## config.mk

```make
export PLATFORM = ihp-sg13g2
export DESIGN_NAME = gain_ramp_sequencer
export DESIGN_NICKNAME = d
export VERILOG_FILES = /design/src/rtl/gain_ramp_sequencer.sv
export SDC_FILE = /design/constraint.sdc
export NUM_CORES = 1
export LEC_CHECK = 0
export BUFFER_PORTS_ARGS = -buffer_cell sg13g2_buf_1
export CELL_PAD_IN_SITES_DETAIL_PLACEMENT = 1
export CELL_PAD_IN_SITES_GLOBAL_PLACEMENT = 2
export CORE_MARGIN = 20
export CORE_UTILIZATION = 36
export CTS_CLUSTER_DIAMETER = 60
export DETAILED_ROUTE_END_ITERATION = 6
export PLACE_DENSITY = 0.82
export SYNTH_ARGS = -nofsm -noshare
export SYNTH_HDL_FRONTEND = slang
export SYNTH_SLANG_ARGS = --single-unit
```

## constraint.sdc

```tcl
create_clock -name clk -period 3.7 [get_ports clk]
set_clock_uncertainty 0.15 [all_clocks]
set_input_delay 0.37 -clock clk [delete_from_list [all_inputs] [get_ports clk]]
set_output_delay 0.37 -clock clk [all_outputs]
set_load 0.01 [all_outputs]
```

## src/rtl/gain_ramp_sequencer.sv

```systemverilog
// Soft-start sequencer: walks the DAC gain code toward a target in bounded steps,
// one SPI-paced update pulse per step. Define GAIN_RAMP_LIMIT_EN to clamp targets below gain_limit.
module gain_ramp_sequencer #(
    parameter logic [15:0] INIT_GAIN   = 16'h0000,
    parameter int unsigned ACK_TIMEOUT = 16
) (
    input  logic        clk,
    input  logic        rstn,
    input  logic [15:0] target_gain,
    input  logic        target_valid,
    input  logic [15:0] step_size,
    input  logic [15:0] step_interval,
    input  logic        abort,
    input  logic        spi_ready,
    input  logic [15:0] gain_limit,
    output logic [15:0] gain_out,
    output logic        gain_update,
    output logic [15:0] current_gain,
    output logic        busy,
    output logic        done,
    output logic        ack_error
);

    typedef enum logic [2:0] {
        S_IDLE      = 3'd0,
        S_STEP      = 3'd1,
        S_ISSUE     = 3'd2,
        S_WAIT_ACK  = 3'd3,
        S_WAIT_DONE = 3'd4,
        S_INTERVAL  = 3'd5
    } state_t;

    localparam logic [15:0] ACK_LAST = 16'(ACK_TIMEOUT - 1);

    state_t      state_q, state_d;
    logic [15:0] tgt_q, tgt_d;
    logic [15:0] cur_q, cur_d;
    logic [15:0] gain_out_q, gain_out_d;
    logic        gain_update_q, gain_update_d;
    logic        busy_q, busy_d;
    logic        done_q, done_d;
    logic        ack_error_q, ack_error_d;
    logic        pend_q, pend_d;
    logic [15:0] cnt_q, cnt_d;

    logic [15:0] tgt_in_s;
    logic [15:0] step_tgt_s;
    logic [15:0] step_eff_s;
    logic [15:0] diff_s;
    logic [15:0] next_s;

`ifdef GAIN_RAMP_LIMIT_EN
    // A code must stay strictly below the limit; a zero limit pins the target to zero.
    function automatic logic [15:0] clamp_target(input logic [15:0] t, input logic [15:0] lim);
        if (lim == 16'h0000) begin
            clamp_target = 16'h0000;
        end else if (t >= lim) begin
            clamp_target = lim - 16'h0001;
        end else begin
            clamp_target = t;
        end
    endfunction

    assign tgt_in_s   = clamp_target(target_gain, gain_limit);
    assign step_tgt_s = clamp_target(tgt_q, gain_limit);
`else
    logic unused_limit_s;
    assign unused_limit_s = ^gain_limit;
    assign tgt_in_s       = target_gain;
    assign step_tgt_s     = tgt_q;
`endif

    // Next step value is derived from the distance so it can never wrap past either end.
    always_comb begin
        step_eff_s = (step_size == 16'h0000) ? 16'h0001 : step_size;
        diff_s     = (step_tgt_s >= cur_q) ? (step_tgt_s - cur_q) : (cur_q - step_tgt_s);
        if (diff_s <= step_eff_s) begin
            next_s = step_tgt_s;
        end else if (step_tgt_s > cur_q) begin
            next_s = cur_q + step_eff_s;
        end else begin
            next_s = cur_q - step_eff_s;
        end
    end

    // Sequencer next-state and output computation.
    always_comb begin
        state_d       = state_q;
        tgt_d         = tgt_q;
        cur_d         = cur_q;
        gain_out_d    = gain_out_q;
        gain_update_d = 1'b0;
        busy_d        = busy_q;
        done_d        = 1'b0;
        ack_error_d   = ack_error_q;
        pend_d        = pend_q;
        cnt_d         = cnt_q;

        case (state_q)
            S_IDLE: begin
                if (pend_q) begin
                    pend_d = 1'b0;
                    if (tgt_q == cur_q) begin
                        done_d = 1'b1;
                    end else begin
                        busy_d  = 1'b1;
                        state_d = S_STEP;
                    end
                end else begin
                    pend_d = 1'b0;
                end
            end
            S_STEP: begin
                tgt_d = step_tgt_s;
                if (abort) begin
                    busy_d  = 1'b0;
                    state_d = S_IDLE;
                end else if (step_tgt_s == cur_q) begin
                    done_d  = 1'b1;
                    busy_d  = 1'b0;
                    state_d = S_IDLE;
                end else begin
                    gain_out_d    = next_s;
                    cur_d         = next_s;
                    gain_update_d = 1'b1;
                    state_d       = S_ISSUE;
                end
            end
            S_ISSUE: begin
                cnt_d   = 16'h0000;
                state_d = S_WAIT_ACK;
            end
            S_WAIT_ACK: begin
                if (!spi_ready) begin
                    state_d = S_WAIT_DONE;
                end else if (cnt_q == ACK_LAST) begin
                    ack_error_d = 1'b1;
                    busy_d      = 1'b0;
                    state_d     = S_IDLE;
                end else begin
                    cnt_d = cnt_q + 16'h0001;
                end
            end
            S_WAIT_DONE: begin
                if (!spi_ready) begin
                    state_d = S_WAIT_DONE;
                end else if (cur_q == tgt_q) begin
                    done_d  = 1'b1;
                    busy_d  = 1'b0;
                    state_d = S_IDLE;
                end else if (abort) begin
                    busy_d  = 1'b0;
                    state_d = S_IDLE;
                end else begin
                    cnt_d   = 16'h0000;
                    state_d = S_INTERVAL;
                end
            end
            S_INTERVAL: begin
                if (abort) begin
                    busy_d  = 1'b0;
                    state_d = S_IDLE;
                end else if (cnt_q >= step_interval) begin
                    state_d = S_STEP;
                end else begin
                    cnt_d = cnt_q + 16'h0001;
                end
            end
            default: begin
                busy_d  = 1'b0;
                state_d = S_IDLE;
            end
        endcase

        // A new target always wins; from IDLE it is evaluated one cycle later.
        if (target_valid) begin
            tgt_d       = tgt_in_s;
            ack_error_d = 1'b0;
            pend_d      = (state_q == S_IDLE);
        end else begin
            tgt_d = tgt_d;
        end
    end

    // State and output registers.
    always_ff @(posedge clk or negedge rstn) begin
        if (!rstn) begin
            state_q       <= S_IDLE;
            tgt_q         <= INIT_GAIN;
            cur_q         <= INIT_GAIN;
            gain_out_q    <= INIT_GAIN;
            gain_update_q <= 1'b0;
            busy_q        <= 1'b0;
            done_q        <= 1'b0;
            ack_error_q   <= 1'b0;
            pend_q        <= 1'b0;
            cnt_q         <= 16'h0000;
        end else begin
            state_q       <= state_d;
            tgt_q         <= tgt_d;
            cur_q         <= cur_d;
            gain_out_q    <= gain_out_d;
            gain_update_q <= gain_update_d;
            busy_q        <= busy_d;
            done_q        <= done_d;
            ack_error_q   <= ack_error_d;
            pend_q        <= pend_d;
            cnt_q         <= cnt_d;
        end
    end

    assign gain_out     = gain_out_q;
    assign gain_update  = gain_update_q;
    assign current_gain = cur_q;
    assign busy         = busy_q;
    assign done         = done_q;
    assign ack_error    = ack_error_q;

endmodule

```

**After elaboration in Yosys (flattened, before gate mapping)**

Cells that the tools add are included.
W data, S select, Z words.

- Register bits after elaboration: 56
- Bits in latches: 0
- RAM bits: 0
- ROM bits: 0
- Input port bits: 69
- Output and inout port bits: 36
- Memories: 0

- Add/sub/neg operators: 5
- Multipliers: 0
- Divide/modulo/power cells: 0
- Magnitude comparators: 4
- Equality and inequality tests: 21
- Shift-type cells: 0
- Muxes and demuxes: 50
- Bitwise logic cells: 3
- Reductions and logical operators: 12

Operator list:

| operator | count |
|---|---|
| $mux W16 | 12 |
| $pmux W16 S4 | 1 |
| $sub A16 B16 Y16 | 3 |
| $eq A16 B16 Y1 | 2 |
| $ge A16 B16 Y1 | 2 |
| $mux W3 | 9 |
| $mux W1 | 23 |
| $ne A2 B2 Y1 const B | 10 |
| $pmux W3 S6 | 1 |
| $add A16 B1 Y16 const B | 1 |
| $add A16 B16 Y16 | 1 |
| $eq A16 B4 Y1 const B | 1 |
| $gt A16 B16 Y1 | 1 |
| $le A16 B16 Y1 | 1 |
| $logic_not A16 Y1 | 1 |
| $ne A3 B3 Y1 const B | 3 |
| $reduce_and A8 Y1 | 1 |
| $reduce_bool A2 Y1 | 4 |
| $reduce_and A7 Y1 | 1 |
| $eq A3 B2 Y1 const B | 2 |
| $eq A3 B3 Y1 const B | 2 |
| $pmux W1 S6 | 1 |
| $reduce_and A3 Y1 | 2 |
| $mux W2 | 2 |
| other kinds (6) | 8 |

**Depth between registers and ports, before layout**

Gate-level depths: netlist (run 1).

- Depth in word-level cells: 5
- Mapped depth: 25

**Worst setup path before layout (run 1)**

Ideal clock, no wire load.

- Path kind: register to register
- From: register gain_out[0] (netlist name)
- To: register gain_out_q[5] (netlist: gain_out[5])
- Library setup time: 0.119 ns
- Arrival: 3.130 ns
- Setup slack: 0.301 ns
- Cell stages (with the launch flop): 25
- Cells stage by stage: dfrbpq_1 > buf_4 > nor2b_1 > a221oi_1 > o21ai_1 > buf_2 > a21o_1 > buf_4 > nand2_2 > buf_8 > nor4_1 > nor4_2 > a221oi_1 > o21ai_1 > buf_2 > a221oi_1 > o21ai_1 > or4_1 > a221oi_1 > nor3_1 > or4_2 > nand2_2 > buf_8 > mux2_1 > a21o_1

RTL lines:

| element | RTL line | RTL |
|---|---|---|
| end signal, assigned | 202 | `gain_out_q <= gain_out_d;` |
| end, declared | 38 | `logic [15:0] gain_out_q, gain_out_d;` |

**Final worst setup path (run 1)**

- From: register tgt_q[12] (netlist: step_tgt_s[12])
- To: register gain_out_q[1] (netlist: gain_out[1])

- Cells in the longest elaborated chain, start to end: 4

Ends and longest elaborated chain:

| element | RTL line | RTL |
|---|---|---|
| start, declared | 36 | `logic [15:0] tgt_q, tgt_d;` |
| start signal, assigned | 200 | `tgt_q <= tgt_d;` |
| $sub A16 B16 Y16 / $ge A16 B16 Y1 (equally long branches) | 76 | `diff_s = (step_tgt_s >= cur_q) ? (step_tgt_s - cur_q) : (cur_q - step_tgt_s);` |
| $mux W16 | 76 |  |
| $le A16 B16 Y1 | 77 | `if (diff_s <= step_eff_s) begin` |
| $mux W16 | 77 |  |

Several ways; a longest one is shown, not always the timed one.
A chain may end at the register's enable or synchronous reset.

==> results of run 1 <==
## what timing repair did
action / CTS / global route
setup buffers: 3 / 51
pin swaps: 8 / 69
endpoints found under the hold margin: 0 / 0
endpoints found under the setup margin: 12 / 16
resized for setup: 13 / 50
## final timing paths
| path | startpoint | slack (ns) | endpoint | cells after the start |
|---|---|---|---|---|
| max | step_tgt_s[12] | 0.04 | gain_out[1] | 25 |
| min | ack_error | 0.14 | ack_error | 2 |
| max reg2reg | step_tgt_s[12] | 0.04 | gain_out[1] | 25 |
| min reg2reg | ack_error | 0.14 | ack_error | 2 |
| max in group asynchronous | rstn | 2.29 | busy | 4 |
| min in group asynchronous | rstn | 0.34 | gain_out[0] | 1 |
## flip-flops by register name, indices dropped and copies added (netlist names), 3 cells and up
signal      flops
cnt_q          16
gain_out       16
step_tgt_s     16
state_q         3
## power groups by stage
stage | Sequential, mW | Combinational (mW) | Clock (mW)
2_1_floorplan | 1.05 | 2.18 | 0
3_3_place_gp | 1.08 | 3.14 | 0
3_5_place_dp | 1.08 | 3.24 | 0
4_1_cts | 1.08 | 3.28 | 0.344
5_1_grt | 1.10 | 3.97 | 0.366
6_report | 1.09 | 3.62 | 0.342
## cells by family after synthesis
group / after synthesis / share of synthesized area [%]
and+or+nand+nor: 463 / 32.40
xor gates and xnor gates: 78 / 8.797
AOI/OAI and AO/OA: 301 / 23.79
muxes: 18 / 2.693
DFF: 56 / 21.32
buffers and inverters: 187 / 11.01
## cell type report
class | instances | area [um^2] | area share, %
clock buffers | 9 | 212.3 | 1.377
inverters | 74 | 402.8 | 2.613
multi-input cells | 860 | 8881 | 57.62
flip-flops and latches | 56 | 2769 | 17.96
repair buffers | 395 | 3150 | 20.43
## per-stage QoR
stage / TNS (ns) / area, um^2 / hold WS, ns / instances / utilization (%)
after global routing: -2.568 / 15420 / 0.1720 / 1394 / 44.12
after global placement: 0 / 14490 / 0.1342 / 1331 / 41.47
after CTS: 0 / 14780 / 0.1486 / 1343 / 42.30
final: 0 / 15420 / 0.1432 / 1394 / 44.12
after floorplan: 0 / 12870 / 0.1361 / 1103 / -
after detailed placement: -0.4863 / 14490 / 0.1394 / 1331 / 41.47
## cell usage after synthesis, drive strengths merged
cell type  count
nor3          43
a21o          24
mux2          17
or3            5
nand4         21
mux4           1
or4            8
nor2          93
xnor2         49
o21ai        138
and2          27
nand2        102
nand2b        35
nor4          26
or2           11
and3          10
dfrbpq        56
a22oi         32
nand3         44
buf          113
xor2          29
and4          10
a21oi         80
nor2b         21
a221oi        27
nand3b         7
inv           74
## worst max-delay path, stage by stage (launching register included)
cell and delay (ns):
dfrbpq_2 0.19, xor2_1 0.13, buf_2 0.12, nor4_2 0.14, buf_2 0.14, nand3_1 0.12
a21o_1 0.18, nand2_2 0.09, nor4_2 0.06, nor4_2 0.21, a221oi_1 0.16, o21ai_1 0.13
buf_4 0.14, o21ai_1 0.14, buf_1 0.10, and3_1 0.08, or4_1 0.19, a221oi_1 0.13
buf_2 0.12, nor3_2 0.04, or4_2 0.29, nand2_2 0.12, buf_8 0.11, buf_8 0.07
o21ai_1 0.07, a22oi_1 0.11
## metal layers
metal | wire, um | GRT usage (%) | vias up
Metal5 | 2 | 0 | -
Metal3 | 16870 | 14.84 | 198
Metal1 | - | - | 4439
Metal4 | 1278 | 0 | 2
Metal2 | 20070 | 23.46 | 4074
==> results by group, run 1 <==
Timing
  – Worst Slack Setup Final: 0.03889 ns
  – Final Hold Vio Count: 0
  – Final Max Tran Viols: 0
  – Slew HR: 85.00%
  – Maximum clock rate: 273.1 MHz
  – RSZ-0062 raised after global routing: true
  – Max-fanout violation count: 0
  – Post-route clock period utilization: 98.95%
  – Final critical-path required period: 3.661 ns
  – Setup-failing EPs final: 0
  – Worst-Margin Slew: 0.3761 ns

Power and ir drop
  – Int Pwr: 2.780 mW
  – Max rail drop VDD: 0.01634 V
  – Switching share of power: 44.88%
  – Logic pwr share: 71.7%
  – Part of the power in registers: 21.5%
  – Total power draw: 5.046 mW
  – PD cells: 327.3 nW/um^2
  – Clock power share: 6.8%
  – P_leak: 1138 nW
  – Switch Pwr: 2.265 mW

CTS
  – Clk sinks: 56
  – CTS buffer count: 9
  – H-tree depth: 3
  – Maximum root-to-sink buffer count: 2
  – Root Buffer: buf_8
  – Cts hold-fix bufs: 0
  – Worst-Skew Late Latency: 0.18 ns
  – CTS tree: done
  – Worst-path clk slew: 0.04 ns

Synth
  – Synthesis-stage register bit count: 56
  – Mapped Nets: 1,172
  – Sequential area share after synthesis: 21.32%
  – Synth unique cells: 38
  – Top cells by area, synth: dfrbpq_1 21%, o21ai_1 9.7%, nand2_1 5.5%
  – Synth warnings: 1
  – Avg Cell Area, Syn: 11.67 um^2
  – Mapped Area: 12,870 um^2
  – Syn Inst Count: 1,103
  – Synth area leader: dfrbpq_1
  – Share of the synthesized area in the top cell type: 21.32%

Critical path
  – Req. time, crit path: 3.60 ns
  – CP max FO: 7
  – Data arrival, critical path: 3.56 ns
  – Crit Path Category: reg -> reg
  – CP Capture Type: flop
  – Worst setup SP type: flop

Routing
  – Vias: 8,713
  – Drt wl/cell: 27.42 um
  – Via-to-Cell Ratio: 6.250
  – Number of DRC markers in iteration 0: 358
  – Drc violations: 0
  – Antenna-violating nets left: 0
  – Drt total wl: 38,230 um
  – First-pass DRT Iterations: 5

Floorplan
  – Core area: 34,940 um^2
  – Die Width: 229.1 um
  – Die Area: 52,480 um^2
  – Rows: 49
  – Starting density of the core: 36.84%
  – Tapcells: 0
  – I/O Pins: 105
  – Die Y: 229.1 um

Cells and area
  – Nets: 1,465
  – Area grow syn2layout: 19.76%
  – Share of cells above drive strength 1: 8.967%
  – # diodes: 0
  – Commonest non-fill, non-tap cell in the layout: buf_1
  – Fillers: 2,754
  – Most frequent cells in the layout: 340 x buf_1, 138 x o21ai_1, 97 x nand2_1

Place
  – PortBufs: 88
  – DPL Wire Length: 31,500 um
  – Routability Congestion: 0.4944
  – Dpl ws: -0.1196 ns

GRT
  – Initial antenna violation count: 0
  – Pin count of the biggest net entering global routing: 9
  – First-pass GRT wire length: 57,430 um
  – Tot GR Track Use: 9.348%
  – Vias in the first global route: 8,653
  – Grt total ovfl: 0

Status
  – Outcome: finished, final reports clean

Min path
  – Worst hold path type: reg -> reg

Job
  – Max_cap viols: 0
No activity file was read; power rests on OpenSTA's default activity.
==> inputs of run 2 (changes only) <==
--- a/config.mk
+++ b/config.mk
@@ -8,7 +8,7 @@
 export BUFFER_PORTS_ARGS = -buffer_cell sg13g2_buf_1
 export CELL_PAD_IN_SITES_DETAIL_PLACEMENT = 1
 export CELL_PAD_IN_SITES_GLOBAL_PLACEMENT = 2
-export CORE_MARGIN = 20
+export CORE_MARGIN = 25
 export CORE_UTILIZATION = 36
 export CTS_CLUSTER_DIAMETER = 60
 export DETAILED_ROUTE_END_ITERATION = 6
==> results by group, run 2 (synthesized netlist as in run 1, its figures left out) <==
Floorplan
  – Tapcells: 0 (unchanged)
  – I/O Pins: 105 (unchanged)
  – Die Y: 239.1 um (+4.4%)
  – Core area: 34,940 um^2 (unchanged)
  – Starting density of the core: 36.84% (unchanged)
  – Rows: 49 (unchanged)
  – Die Area: 57,160 um^2 (+8.9%)
  – Die Width: 239.1 um (+4.4%)

Critical path
  – Req. time, crit path: 3.63 ns (+0.03 ns)
  – Crit path launch: gain_out[12]
  – R2r worst-path depth: 26 (+4.0%)
  – Crit Path Category: reg -> reg
  – Worst setup SP type: flop
  – Worst reg2reg path startpoint: gain_out[12]
  – CP Capture Type: flop
  – Data arrival, critical path: 3.66 ns (+0.10 ns)
  – FF-to-FF End: gain_out[5]
  – CP max FO: 7 (unchanged)
  – Crit path to: gain_out[5]
  – FF-to-FF setup slack: -0.03 ns (-0.07 ns)

Timing
  – Worst Slack Setup Final: -0.02972 ns (-0.06861 ns)
  – Slew HR: 84.52% (-0.48 points)
  – Maximum clock rate: 268.1 MHz (-1.8%)
  – RSZ-0062 raised after global routing: true
  – Worst-Margin Slew: 0.3881 ns (+0.01192 ns)
  – Final Max Tran Viols: 0 (unchanged)
  – Final critical-path required period: 3.730 ns (+0.06861 ns)
  – Setup-failing EPs final: 12 (+12)
  – Max-fanout violation count: 0 (unchanged)
  – Post-route clock period utilization: 100.8% (+1.9 points)
  – Final Hold Vio Count: 0 (unchanged)

CTS
  – Root Buffer: buf_8
  – Worst-path clk slew: 0.04 ns (about the same)
  – Maximum root-to-sink buffer count: 2 (unchanged)
  – CTS tree: done
  – Clk sinks: 56 (unchanged)
  – CTS buffer count: 9 (unchanged)
  – H-tree depth: 3 (unchanged)
  – Worst-Skew Late Latency: 0.19 ns (about the same)

Place
  – PortBufs: 88 (unchanged)
  – Dpl cell area: 14,300 um^2 (-1.3%)
  – Dpl ws: -0.09340 ns (+0.02622 ns)
  – DPL Wire Length: 31,800 um (+0.93%)
  – Routability Congestion: 0.5202 (+5.2%)

Job
  – Max_cap viols: 0 (unchanged)

Routing
  – Metal4 routed WL: 1369 um (+7.1%)
  – Antenna-violating nets left: 0 (unchanged)
  – Metal3 WL post-DR: 16,880 um (about the same)
  – Drc violations: 0 (unchanged)
  – First-pass DRT Iterations: 5 (unchanged)
  – Metal2 WL: 20,460 um (+2.0%)
  – Via-to-Cell Ratio: 6.245 (about the same)
  – Drt total wl: 38,710 um (+1.3%)
  – Number of DRC markers in iteration 0: 418 (+17%)
  – Vias: 8,599 (-1.3%)
  – Drt wl/cell: 28.11 um (+2.5%)

GRT
  – Vias in the first global route: 8,632 (-0.24%)
  – Gr busiest metal: Metal2
  – Grt total ovfl: 0 (unchanged)
  – Grt Metal2 use: 21.27% (-2.2 points)
  – Metal4 usage: 0.1582% (+0.16 points)
  – Metal3 usage: 13.56% (-1.3 points)
  – Initial antenna violation count: 0 (unchanged)
  – Tot GR Track Use: 8.542% (-0.81 points)
  – Pin count of the biggest net entering global routing: 9 (unchanged)
  – First-pass GRT wire length: 58,050 um (+1.1%)

Cells and area
  – Area grow syn2layout: 19.14%
  – Nets: 1,448 (-1.2%)
  – Design Area, Final: 15,340 um^2 (-0.52%)
  – # diodes: 0 (unchanged)
  – Most frequent cells in the layout: 321 x buf_1, 138 x o21ai_1, 97 x nand2_1
  – Share of cells above drive strength 1: 8.932% (-0.035 points)
  – Commonest non-fill, non-tap cell in the layout: buf_1

Power and ir drop
  – PD cells: 331.0 nW/um^2 (+1.1%)
  – Switch Pwr: 2.265 mW (about the same)
  – Part of the power in registers: 21.4% (about the same)
  – Switching share of power: 44.62% (-0.27 points)
  – Logic pwr share: 71.9% (+0.2 points)
  – P_leak: 1136 nW (-0.17%)
  – Clock power share: 6.8% (about the same)
  – Total power draw: 5.076 mW (+0.60%)
  – Max rail drop VDD: 0.003791 V (-77%)
  – Int Pwr: 2.810 mW (+1.1%)

Min path
  – Worst hold path type: reg -> reg
  – Hold path cells: 2 (unchanged)

Status
  – Failing checks: negative setup slack
  – Outcome: complete, but fails checks
==> run 2: power by group through the flow <==
| stage | clock network (mW) | registers, mW | logic (mW) |
|---|---|---|---|
| floorplan | 0 | 1.05 | 2.18 |
| global placement | 0 | 1.08 | 3.11 |
| detailed placement | 0 | 1.08 | 3.20 |
| CTS | 0.348 | 1.07 | 3.25 |
| global route | 0.368 | 1.10 | 3.98 |
| finish | 0.344 | 1.08 | 3.65 |
==> run 2: how the worst min path moves through the flow <==
stage,start,slack [ns],endpoint
2_1_floorplan,pend_q,0.14,pend_q
3_3_place_gp,ack_error,0.13,ack_error
3_5_place_dp,ack_error,0.14,ack_error
4_1_cts,ack_error,0.15,ack_error
5_1_grt,ack_error,0.18,ack_error
6_report,ack_error,0.14,ack_error
==> run 2: worst max-delay path, cell delays in order, from the launching register on <==
cell,delay (ns)
dfrbpq_2,0.19
xor2_1,0.12
buf_2,0.11
nor4_2,0.15
buf_2,0.13
nand3_1,0.09
buf_4,0.10
a21o_1,0.12
nand2_2,0.06
buf_2,0.09
nor2_2,0.05
o21ai_1,0.20
a221oi_1,0.17
o21ai_1,0.13
buf_4,0.15
a221oi_1,0.15
buf_1,0.10
and4_1,0.07
or4_1,0.20
a221oi_1,0.14
buf_2,0.12
nor3_2,0.05
or4_2,0.27
nand2_2,0.11
buf_8,0.11
mux2_1,0.16
a21o_1,0.12
==> run 2: routing by layer <==
layer | up-vias | share of wire (%)
Metal3 | 204 | 44
Metal4 | 0 | 3.5
Metal2 | 3989 | 53
Metal1 | 4406 | -
Metal5 | - | 0
==> run 2: cell type report <==
cell class	count	area, um^2
clock buffer	9	212.3
fill	2781	19600
inverter	74	402.8
multi-input combinational	860	8871
sequential	56	2769
timing repair buffer	378	3081
==> run 2: timing repair <==
item / 4_1_cts / 5_1_grt
endpoints found under the hold margin: 0 / 0
pin swaps: 10 / 61
setup buffers: 6 / 58
resized for setup: 3 / 59
hold buffers: 0 / 0
setup endpoints to repair: 15 / 16
==> run 2: stage by stage <==
step                TNS [ns]  hold WS (ns)  utilization, %  std cells
finish               -0.1539        0.1421           43.89       1377
global route          -2.872        0.1755           43.89       1377
CTS                        0        0.1487           41.77       1320
detailed placement   -0.3034        0.1392           40.93       1305
global placement           0        0.1306           40.93       1305
floorplan                  0        0.1361               -       1103
==> inputs of run 3 (changes only) <==
--- a/config.mk
+++ b/config.mk
@@ -5,14 +5,16 @@
 export SDC_FILE = /design/constraint.sdc
 export NUM_CORES = 1
 export LEC_CHECK = 0
+export ABC_AREA = 1
 export BUFFER_PORTS_ARGS = -buffer_cell sg13g2_buf_1
 export CELL_PAD_IN_SITES_DETAIL_PLACEMENT = 1
 export CELL_PAD_IN_SITES_GLOBAL_PLACEMENT = 2
 export CORE_MARGIN = 25
-export CORE_UTILIZATION = 36
+export CORE_UTILIZATION = 34
 export CTS_CLUSTER_DIAMETER = 60
 export DETAILED_ROUTE_END_ITERATION = 6
-export PLACE_DENSITY = 0.82
+export HOLD_SLACK_MARGIN = 0.02
+export PLACE_DENSITY = 0.83
 export SYNTH_ARGS = -nofsm -noshare
 export SYNTH_HDL_FRONTEND = slang
 export SYNTH_SLANG_ARGS = --single-unit
==> constraint.sdc (replaced) <==
create_clock -name clk -period 3.5 [get_ports clk]
set_clock_uncertainty 0.15 [all_clocks]
set_input_delay 0.35 -clock clk [delete_from_list [all_inputs] [get_ports clk]]
set_output_delay 0.35 -clock clk [all_outputs]
set_load 0.01 [all_outputs]
==> results by group, run 3 <==
GRT
  – Pin count of the biggest net entering global routing: 9 (unchanged)
  – Vias in the first global route: 5,896 (-32%)
  – Tot GR Track Use: 6.511% (-2.0 points)
  – Initial antenna violation count: 0 (unchanged)
  – First-pass GRT wire length: 36,580 um (-37%)
  – Grt total ovfl: 0 (unchanged)

Critical path
  – Worst reg2reg path startpoint: step_tgt_s[2]
  – R2r worst-path depth: 33 (+27%)
  – Crit Path Category: reg -> reg
  – CP Capture Type: flop
  – Max stage delay on crit path: 0.22 ns (-0.05 ns)
  – FF-to-FF End: gain_out[8]
  – Worst setup SP type: flop
  – Slowest CP cell: dfrbpq_1
  – Req. time, crit path: 3.39 ns (-0.24 ns)
  – Most used cell, CP: nand2_2
  – Data arrival, critical path: 3.06 ns (-0.60 ns)
  – Crit path launch: step_tgt_s[2]
  – Crit path to: gain_out[8]
  – FF-to-FF setup slack: 0.33 ns (+0.36 ns)
  – CP max FO: 8 (+1)

Timing
  – Final Max Tran Viols: 0 (unchanged)
  – Final Hold Vio Count: 0 (unchanged)
  – Worst-Margin Slew: 0.3737 ns (-0.01434 ns)
  – Post-route clock period utilization: 90.58% (-10 points)
  – Max-fanout violation count: 0 (unchanged)
  – Slew HR: 85.10% (+0.57 points)
  – Setup-failing EPs final: 0 (-12)
  – Worst Slack Setup Final: 0.3297 ns (+0.3594 ns)
  – Maximum clock rate: 315.4 MHz (+18%)
  – Final critical-path required period: 3.170 ns (-0.5594 ns)
  – Setup TNS: 0 ns (+0.1539 ns)

Job
  – Max_cap viols: 0 (unchanged)

Cells and area
  – Util after Layout: 38.54% (-5.4 points)
  – Commonest non-fill, non-tap cell in the layout: nand2_1
  – Most frequent cells in the layout: 129 x nand2_1, 122 x buf_1, 109 x inv_1
  – Share of cells above drive strength 1: 10.68% (+1.7 points)
  – Area grow syn2layout: 9.617%
  – # diodes: 0 (unchanged)
  – Nets: 1,026 (-29%)
  – Finished Layout Cells: 955 (-31%)

Synth
  – Primary FF master, synth: dfrbpq_1
  – Top cells by area, synth: dfrbpq_1 29%, nand2_1 9.8%, o21ai_1 7.9%
  – Syn Inst Count: 851 (-23%)
  – Synth unique cells: 31 (-18%)
  – Synth area leader: dfrbpq_1
  – Mapped Area: 9546 um^2 (-26%)
  – Sequential area share after synthesis: 28.74% (+7.4 points)
  – Synth warnings: 1 (unchanged)
  – Share of the synthesized area in the top cell type: 28.74% (+7.4 points)
  – Most frequent cell after synthesis: nand2_1
  – Synthesis-stage register bit count: 56 (unchanged)
  – Avg Cell Area, Syn: 11.22 um^2 (-3.9%)
  – Most frequent cells after synthesis: 129 x nand2_1, 110 x inv_1, 102 x nor2_1
  – Mapped Nets: 920 (-22%)

Floorplan
  – Core area: 27,150 um^2 (-22%)
  – Die Area: 47,330 um^2 (-17%)
  – Starting density of the core: 35.16% (-1.7 points)
  – Tapcells: 0 (unchanged)
  – Die Y: 217.6 um (-9.0%)
  – I/O Pins: 105 (unchanged)
  – Die Width: 217.6 um (-9.0%)
  – Rows: 43 (-12%)

Power and ir drop
  – Max rail drop VDD: 0.01470 V (+290%)
  – P_leak: 975.8 nW (-14%)
  – Total power draw: 4.037 mW (-20%)
  – PD cells: 385.8 nW/um^2 (+17%)

CTS
  – Worst-Skew Late Latency: 0.19 ns (about the same)
  – Worst-path clk slew: 0.04 ns (about the same)
  – Root Buffer: buf_8
  – Cts hold-fix bufs: 0 (unchanged)
  – CTS buffer count: 9 (unchanged)
  – Maximum root-to-sink buffer count: 2 (unchanged)
  – H-tree depth: 3 (unchanged)
  – Clk sinks: 56 (unchanged)
  – CTS tree: done

Routing
  – Vias: 5,346 (-38%)
  – Drt total wl: 23,090 um (-40%)
  – Drt wl/cell: 24.17 um (-14%)
  – Number of DRC markers in iteration 0: 216 (-48%)
  – Via-to-Cell Ratio: 5.598 (-10%)
  – Antenna-violating nets left: 0 (unchanged)
  – First-pass DRT Iterations: 4 (-1)
  – Drc violations: 0 (unchanged)

Status
  – Outcome: finished, final reports clean

Place
  – DPL Wire Length: 19,800 um (-38%)
  – Dpl ws: 0.07562 ns (+0.1690 ns)
  – Routability Congestion: 0.5110 (-1.8%)
  – PortBufs: 88 (unchanged)
  – DP Cell Count: 939 (-28%)

Min path
  – Worst hold path type: reg -> reg
run 3: cell types whose count changed in the layout (fill, tap and decap cells not counted), sizes merged, moves of 18 or more:
cell    change
buf       -250
inv        +63
nand2      +59
nand3      -18
nor2       +20
xor2       -21
a221oi     -25
a22oi      -18
o21ai      -55
nor4       -19
a21o       -19
run 3: final cells by class:
class	instances	area, um^2
fillers	2185	16690
multi-input cells	625	5714
flip-flops and latches	56	2751
repair buffers	128	961.6
inverters	137	825.6
clock buffers	9	212.3
run 3: kinds of logic (layout without fill, tap and decap cells):
kind of cell	count (synthesis)	after routing	synth area share (%)
simple gates	412	412	36.40
compound gates	173	173	17.01
buf+inv	170	274	11.77
flops	56	56	28.74
xor+xnor	40	40	6.083
run 3: metrics by stage:
stage,area (um^2),hold WS [ns]
after floorplan,9546,0.1290
after global placement,10140,0.1244
after detailed placement,10140,0.1269
after CTS,10350,0.1348
after global routing,10460,0.1420
final,10460,0.1315
run 3: routing by layer:
layer | GRT usage (%) | vias up | routed length (um) | part of all wire [%]
Metal1 | - | 2966 | - | -
Metal2 | 15.52 | 2362 | 12340 | 53
Metal3 | 10.98 | 18 | 10660 | 46
Metal4 | 0 | 0 | 87 | 0.38
Metal5 | 0 | - | 0 | 0
run 3: how the worst min path moves through the flow:
| stage | startpoint | endpoint | slack (ns) | cells past startpoint |
|---|---|---|---|---|
| 2_1_floorplan | step_tgt_s[15] | step_tgt_s[15] | 0.13 | 2 |
| 3_3_place_gp | ack_error | ack_error | 0.12 | 2 |
| 3_5_place_dp | ack_error | ack_error | 0.13 | 2 |
| 4_1_cts | ack_error | ack_error | 0.13 | 2 |
| 5_1_grt | target_gain[13] | step_tgt_s[13] | 0.14 | 3 |
| 6_report | ack_error | ack_error | 0.13 | 2 |
run 3: worst max-delay path, delay by kind of cell, from the launching register on:
family                    cells  cell delay, ns
xor gates and xnor gates      1            0.14
and+or+nand+nor              22            1.63
buffers and inverters         5            0.48
DFF                           1            0.22
AOI/OAI and AO/OA             5            0.37
run 3: where the power goes:
group / total (mW) / internal [mW] / switching [mW]
clock network: 0.356 / 0.190 / 0.166
logic: 2.49 / 0.934 / 1.56
registers: 1.19 / 1.08 / 0.107
total: 4.04 / 2.21 / 1.83
run 3: repair_timing:
item,in CTS,in global routing
endpoints found under the setup margin,0,16
resized for setup,0,14
setup buffers,0,7
